===== src/rtl/banked_mem_ctrl.sv =====
// Banked ROM/SRAM controller with a Fibonacci-initialised ROM; 1-cycle response latency.
// Backpressure: req_ready is low while the post-reset SRAM clear runs, then high every cycle.
module banked_mem_ctrl #(
    parameter  int DATA_W  = 8,
    parameter  int BANK_AW = 3,
    parameter  int N_ROM   = 4,
    parameter  int N_SRAM  = 4,
    localparam int ADDR_W  = $clog2(N_ROM + N_SRAM) + BANK_AW
) (
    input  logic              clk,
    input  logic              rst_n,
    input  logic              req_valid,
    output logic              req_ready,
    input  logic              req_we,
    input  logic [ADDR_W-1:0] req_addr,
    input  logic [DATA_W-1:0] req_wdata,
    output logic              rsp_valid,
    output logic [DATA_W-1:0] rsp_rdata,
    output logic              rsp_err,
    output logic              busy
);
    localparam int N_BANK  = N_ROM + N_SRAM;
    localparam int BANK_W  = ADDR_W - BANK_AW;
    localparam int DEPTH   = 1 << BANK_AW;
    localparam int ROM_N   = N_ROM * DEPTH;
    localparam int SRAM_N  = N_SRAM * DEPTH;
    localparam int ROM_IW  = $clog2(ROM_N);
    localparam int SRAM_IW = $clog2(SRAM_N);

    typedef enum logic {ST_CLEAR, ST_IDLE} state_t;

    function automatic logic [DATA_W-1:0] fib(input int k);
        logic [DATA_W-1:0] a, b, t;
        a = DATA_W'(1);
        b = DATA_W'(1);
        for (int i = 2; i <= k; i++) begin
            t = a + b;
            a = b;
            b = t;
        end
        return b;
    endfunction

    state_t               state_q, state_d;
    logic [SRAM_IW-1:0]   clr_ptr_q, clr_ptr_d;
    logic                 rsp_valid_q, rsp_valid_d;
    logic [DATA_W-1:0]    rsp_rdata_q, rsp_rdata_d;
    logic                 rsp_err_q, rsp_err_d;
    logic [DATA_W-1:0]    sram_q [SRAM_N];
    logic [DATA_W-1:0]    rom_w  [ROM_N];

    logic [BANK_W-1:0]    bank;
    logic                 is_rom, is_sram, accept, wr_en;
    logic [ROM_IW-1:0]    rom_idx;
    logic [SRAM_IW-1:0]   sram_idx;

    for (genvar k = 0; k < ROM_N; k++) begin : g_rom
        assign rom_w[k] = fib(k);
    end

    // {bank, offset} is already the linear word index, so SRAM index is a plain subtract.
    assign bank     = req_addr[ADDR_W-1:BANK_AW];
    assign is_rom   = int'(bank) < N_ROM;
    assign is_sram  = !is_rom && (int'(bank) < N_BANK);
    assign rom_idx  = ROM_IW'(req_addr);
    assign sram_idx = SRAM_IW'(req_addr - ADDR_W'(ROM_N));
    assign accept   = req_valid && (state_q == ST_IDLE);
    assign wr_en    = accept && req_we && is_sram && rst_n;

    always_comb begin
        state_d   = state_q;
        clr_ptr_d = clr_ptr_q;
        if (state_q == ST_CLEAR) begin
            clr_ptr_d = clr_ptr_q + SRAM_IW'(1);
            if (clr_ptr_q == SRAM_IW'(SRAM_N - 1)) begin
                state_d   = ST_IDLE;
                clr_ptr_d = '0;
            end
        end
    end

    always_comb begin
        rsp_valid_d = accept;
        rsp_rdata_d = '0;
        rsp_err_d   = 1'b0;
        if (accept) begin
            if (is_rom) begin
                if (req_we) rsp_err_d   = 1'b1;
                else        rsp_rdata_d = rom_w[rom_idx];
            end else if (is_sram) begin
                if (!req_we) rsp_rdata_d = sram_q[sram_idx];
            end else begin
                rsp_err_d = 1'b1;
            end
        end
    end

    always_ff @(posedge clk) begin
        if (!rst_n) begin
            state_q     <= ST_CLEAR;
            clr_ptr_q   <= '0;
            rsp_valid_q <= 1'b0;
            rsp_rdata_q <= '0;
            rsp_err_q   <= 1'b0;
        end else begin
            state_q     <= state_d;
            clr_ptr_q   <= clr_ptr_d;
            rsp_valid_q <= rsp_valid_d;
            rsp_rdata_q <= rsp_rdata_d;
            rsp_err_q   <= rsp_err_d;
        end
    end

    always_ff @(posedge clk) begin
        if (state_q == ST_CLEAR && rst_n) sram_q[clr_ptr_q] <= '0;
        else if (wr_en)                   sram_q[sram_idx]  <= req_wdata;
    end

    assign busy      = (state_q == ST_CLEAR);
    assign req_ready = (state_q == ST_IDLE);
    assign rsp_valid = rsp_valid_q;
    assign rsp_rdata = rsp_rdata_q;
    assign rsp_err   = rsp_err_q;
endmodule

===== config.mk =====
export PLATFORM = ihp-sg13g2
export DESIGN_NAME = banked_mem_ctrl
export DESIGN_NICKNAME = d
export VERILOG_FILES = /design/src/rtl/banked_mem_ctrl.sv
export SDC_FILE = /design/constraint.sdc
export NUM_CORES = 1
export LEC_CHECK = 0
export BUFFER_PORTS_ARGS = -buffer_cell sg13g2_buf_4
export CORE_MARGIN = 30
export CORE_UTILIZATION = 55
export CTS_CLUSTER_SIZE = 7
export DETAILED_ROUTE_END_ITERATION = 7
export PLACE_DENSITY = 0.74
export SLEW_MARGIN = 20
export SYNTH_ARGS = -nofsm -noshare
export SYNTH_HDL_FRONTEND = slang
export SYNTH_SLANG_ARGS = --single-unit
export TNS_END_PERCENT = 100

===== constraint.sdc =====
create_clock -name clk -period 2.51 [get_ports clk]
set_clock_uncertainty 0.1 [all_clocks]
set_input_delay 0.251 -clock clk [delete_from_list [all_inputs] [get_ports clk]]
set_output_delay 0.251 -clock clk [all_outputs]
set_load 0.01 [all_outputs]

Word-level counts from Yosys, hierarchy flattened
Memory sizes are Yosys's and may differ from the RTL's. Index checks and enable logic that the tools add are counted.

Bits in registers: 16. RAM bits: 256. Memory bits (read-only): 256. Input bits: 18. Output and inout port bits: 12. Word-level logic and storage cells: 40. Memories: 2.

Memories: (name not given) (words 32, bits a word 8, rd ports 1, clocked after Yosys merged registers in 0, wr ports 0, RTL line 89) `else rsp_rdata_d = rom_w[rom_idx];`; sram_q (words 32, bits a word 8, rd ports 1, clocked after Yosys merged registers in 0, wr ports 1, RTL line 49) `logic [DATA_W-1:0] sram_q [SRAM_N];`.

$add $sub $neg: 2. $lt $le $gt $ge: 2. Equality and inequality tests: 1. Multiplexer cells: 17. Bitwise gates (word level): 2. Reduce and logical (&&, ||, !) cells: 9.

Operator list (count): 2-to-1 mux 8 bit (6); 2-to-1 mux 5 bit (2); 2-to-1 mux 1 bit (9); OR reduction 8 bit (1); >= comparator 6 bit (second input constant) (1); NOT 5 -> 6 bit (1); adder 5 x 1 -> 5 bit (second input constant) (1); equality test 5 bit (second input constant) (1); logical AND 1 bit (5); subtractor 5 x 1 -> 5 bit (second input constant) (1); < comparator 3 bit (second input constant) (1); AND reduction 3 bit (1); AND reduction 2 bit (1); zero test 1 bit (1); NOT 1 bit (1).

Depth between registers and ports, before layout
Depth after elaboration: 9. Mapped depth: 9. Depth with buffers taken out: 6.

Worst setup path before layout
No wires, ideal clock.

Path kind: input to register. Start point: input req_addr[0]. End point: register rsp_rdata_q[1], in the netlist rsp_rdata[1]. Library setup time: 0.136 ns. Arrival: 1.270 ns. Required time: 2.274 ns. Setup slack: 1.004 ns. Stages on the path: 6. Buffers on the path: 3. Cell sequence: buf_2 > buf_4 > buf_2 > mux4_1 > a221oi_1 > a221oi_1.

Longest elaborated chain between the ends: 6. Elaborated cells between the ends (all ways): 9. Those cells by class: 1 x add/sub; 5 x mux; 1 x bitwise; 2 x memory.

Ends and longest elaborated chain: from (decl) (RTL line 15) `input logic [ADDR_W-1:0] req_addr,`; parallel branches: the longest is 5 deep, another holds memory read (32 x 8 bit); 2-to-1 mux 8 bit (*) (RTL line 87) `if (is_rom) begin`; to (signal assigned) (RTL line 109) `rsp_rdata_q <= rsp_rdata_d;`; to (decl) (RTL line 47) `logic [DATA_W-1:0] rsp_rdata_q, rsp_rdata_d;`.

Every way passes the cells marked *. The select of a mux whose other input is x is not followed. A chain may end at the register's enable or synchronous reset.

Worst setup path in the final report
Start point: register state_q, in the netlist req_ready. End point: memory sram_q[19][4].

Longest elaborated chain between the ends: 9. Elaborated cells between the ends (all ways): 15. Those cells by class: 8 x mux; 1 x bitwise; 6 x reduce/logical.

Ends and longest elaborated chain: from (decl) (RTL line 44) `state_t state_q, state_d;`; from (signal assigned) (RTL line 106) `state_q <= state_d;`; logical AND 1 bit (RTL line 67) `assign accept = req_valid && (state_q == ST_IDLE);`; logical AND 1 bit (3 in a row) (RTL line 68) `assign wr_en = accept && req_we && is_sram && rst_n;`; 2-to-1 mux 1 bit (RTL line 116) `else if (wr_en) sram_q[sram_idx] <= req_wdata;`; 2-to-1 mux 1 bit (RTL line 115) `if (state_q == ST_CLEAR && rst_n) sram_q[clr_ptr_q] <= '0;`; 2-to-1 mux 1 bit (implied by the code) (RTL line 116); OR reduction 8 bit (no source line); 2-to-1 mux 8 bit (no source line) (tied with other cells); to (decl) (RTL line 49).

Several ways; a longest one is shown, not always the timed one.

==> flow_metrics.tcl <==
set metrics [dict create \
    drv_fanout 0 \
    yosys.cell_types.count 34 \
    dr_wl_metal3_mm 20.3 \
    status "completed" \
    final_cells 1333 \
    path_max_fanout 8 \
    achievable-frequency_ghz 0.464 \
    whs_ns 0.108 \
    syn_avg_cell_area_um2 24.7 \
    path_clk_slew_ns 0.02 \
    peakVddDrop_v 0.00509 \
    cpPeakStageDelay_ns 0.40 \
    die_area_mm2 0.0732 \
    fp-row-count 55 \
    grt_pass1_vias 8860 \
    diodes 0 \
    post_cts.repair.setup_buffers 0 \
    fill_cells 1935 \
    required_ns 2.59 \
    setup_tns_ns 0 \
    overflow 0 \
    crit_arrival_ns 2.24 \
    via_count 8313 \
    hold_buffers 0 \
    rsz0062_at_grt "false" \
    tap_cells 0 \
    setup_slack_ns 0.356 \
    fin_nets 1351 \
    ant_nets 0 \
    slowest_stage "and2_1" \
    max-clock-path-buffers 3 \
    cts.sinks 272 \
    antenna_found_initial 0 \
    crit_top_cell "buf_1" \
    syn_inst 986 \
    critPathKind "flop to flop" \
    dp_hpwl_mm 33.5 \
    period_share_pct 85.8 \
    wl_metal4_mm 1.27 \
    post-place-ws_ns 0.269 \
    synth_top_area_share_pct 54.7 \
    crit_path_cell_trace "nand3_1 -> nor2_2 -> and2_1 -> buf_1 -> buf_1 -> mux2_1" \
    cts_root_buffer "buf_8" \
    grt_max_degree 9 \
    startpoint_type "flop" \
    relSlewSlack_pct 71.1 \
    die_height_um 271 \
    syn_area_mm2 0.0244 \
    setup_viol 0 \
    critPathLaunch "req_ready" \
    dieWidth_um 271 \
    initial_core_util_pct 55.8 \
    port_buffers 29 \
    drt_iter0_markers 483 \
    yosysMostFrequentCell "dfrbpq_1" \
    reg2reg_from "req_ready" \
    powerDensity_mw_per_mm2 356 \
    drc 0 \
    synthFlopType "dfrbpq_1" \
    grt_use_total_pct 8.04 \
    via_per_inst 6.24 \
    drv_slew 0 \
    synthTopCellsByArea "dfrbpq_1 (55%), mux2_1 (20%), mux4_1 (10%)" \
    hold_end "clr_ptr_q[4]" \
    r2r_slack_ns 0.36 \
    r2r_end "sram_q[19][4]" \
    holdPathStages 3 \
    io_pins 30 \
    yosysSeqAreaShare_pct 54.7 \
    finalCriticalPeriod_ns 2.15 \
    core-area_mm2 0.0437 \
    cts-resized-gates 0 \
    post_drt_wl_per_cell_um 33.7 \
    insertion_delay_ns 0.31 \
    endpoint_kind "flop" \
    worst_hold_path_type "primary input to flop" \
    synth_seq_cells 272 \
    grt_pass1_wl_mm 67.2 \
    ctsHtreeMaxLevel 3 \
    max-cap-violations 0 \
    gp_congestion 0.508 \
    drt_wl_total_mm 45.0 \
    p_leak_nw 1140 \
    drtPass1Iterations 4 \
    yosys_warnings 1 \
    hold_violations 0 \
    min_from "rst_n" \
    rr_worst_depth 6 \
    wl_metal2_mm 23.3 \
    worst_slew_pin_slew_ns 0.726 \
    dpl.cell_count 1283 \
    cts_buffers 48 \
    cts_tree "built" \
    ys_top_cells_by_count "dfrbpq_1 (272), mux2_1 (268), mux4_1 (67)" \
    yosysTopAreaCell "dfrbpq_1" \
    syn_to_final_growth_pct 17.0 \
    layout-drive-gt1-share_pct 7.50 \
]
-- cell type report --
class                      instances  area, um2  share of cell area (%)
inverter                           9       49.0                   0.172
sequential                       272      13300                    46.7
tie                              272       1970                    6.92
timing repair buffer             139       1250                    4.38
clock inverter                     1       5.44                  0.0191
clock buffer                      49       2030                    7.10
multi-input combinational        591       9900                    34.7
-- stage by stage --
stage / utilization [%] / cell area (um2) / total power (W)
6_report: 65.3 / 28500 / 0.0101
5_1_grt: 65.3 / 28500 / 0.0103
4_1_cts: 65.3 / 28500 / 0.0101
3_5_place_dp: 60.6 / 26500 / 0.00630
3_3_place_gp: 60.6 / 26500 / 0.00630
2_1_floorplan: - / 26300 / 0.00623
-- layout by cell type, fill, tap and decap left out, types with 3 or more instances in the layout --
master,Yosys,layout
dfrbpq_1,272,272
tiehi,1,272
mux2_1,268,268
buf_1,49,100
mux4_1,67,67
buf_16,0,40
nor2_1,38,38
buf_4,18,31
nand2_1,28,28
a21oi_1,25,25
o21ai_1,23,23
and2_1,20,20
nand2b_1,17,17
a22oi_1,15,15
a221oi_1,13,13
nor2b_1,12,12
nor3_1,12,12
nand3_1,11,11
inv_1,9,10
buf_8,4,9
buf_2,42,8
or2_1,5,5
xnor2_1,5,5
a21o_1,4,4
nor4_1,4,4
nor4_2,4,4
and3_1,3,3
nand3b_1,3,3
nor3_2,3,3
-- cells by family after synthesis --
kind of cell / after synthesis / synth area share [%]
AOI/OAI and AO/OA: 82 / 3.56
and+or+nand+nor: 167 / 6.21
xor gates and xnor gates: 7 / 0.417
muxes: 335 / 30.4
DFF: 272 / 54.7
other: 1 / 0.0298
buffers and inverters: 122 / 4.68
-- where the power goes --
part,switching (W),internal [W]
registers,0.00000329,0.00588
logic,0.000196,0.000188
clock network,0.00131,0.00257
total,0.00151,0.00864
-- how the worst max path moves through the flow --
stage | to | slack, ns | cells past startpoint
3_5_place_dp | sram_q[19][4] | 0.27 | 7
5_1_grt | sram_q[19][4] | 0.19 | 6
6_report | sram_q[19][4] | 0.36 | 6
3_3_place_gp | sram_q[19][4] | 0.28 | 7
2_1_floorplan | rsp_rdata[1] | 1.00 | 6
4_1_cts | sram_q[17][4] | 0.34 | 6
-- per-layer routing --
metal / part of all wire (%) / vias up / global-route usage [%]
Metal2: 52 / 3843 / 19.5
Metal4: 2.8 / 7 / 0.0530
Metal5: 0.20 / - / 0
Metal1: - / 4278 / -
Metal3: 45 / 185 / 13.2
-- sequential cells by signal, indices dropped and copies added (netlist names) --
register	cells
sram_q	256
req_ready	1
clr_ptr_q	5
rsp_valid	1
rsp_rdata	8
rsp_err	1
-- critical path: cells and delay by family (launching register included) --
family                 cells  cell delay (ns)
and+or+nand+nor            3             1.06
buffers and inverters      2             0.46
DFF                        1             0.25
muxes                      1             0.16
Note: power is estimated with default switching activity, not from simulation.
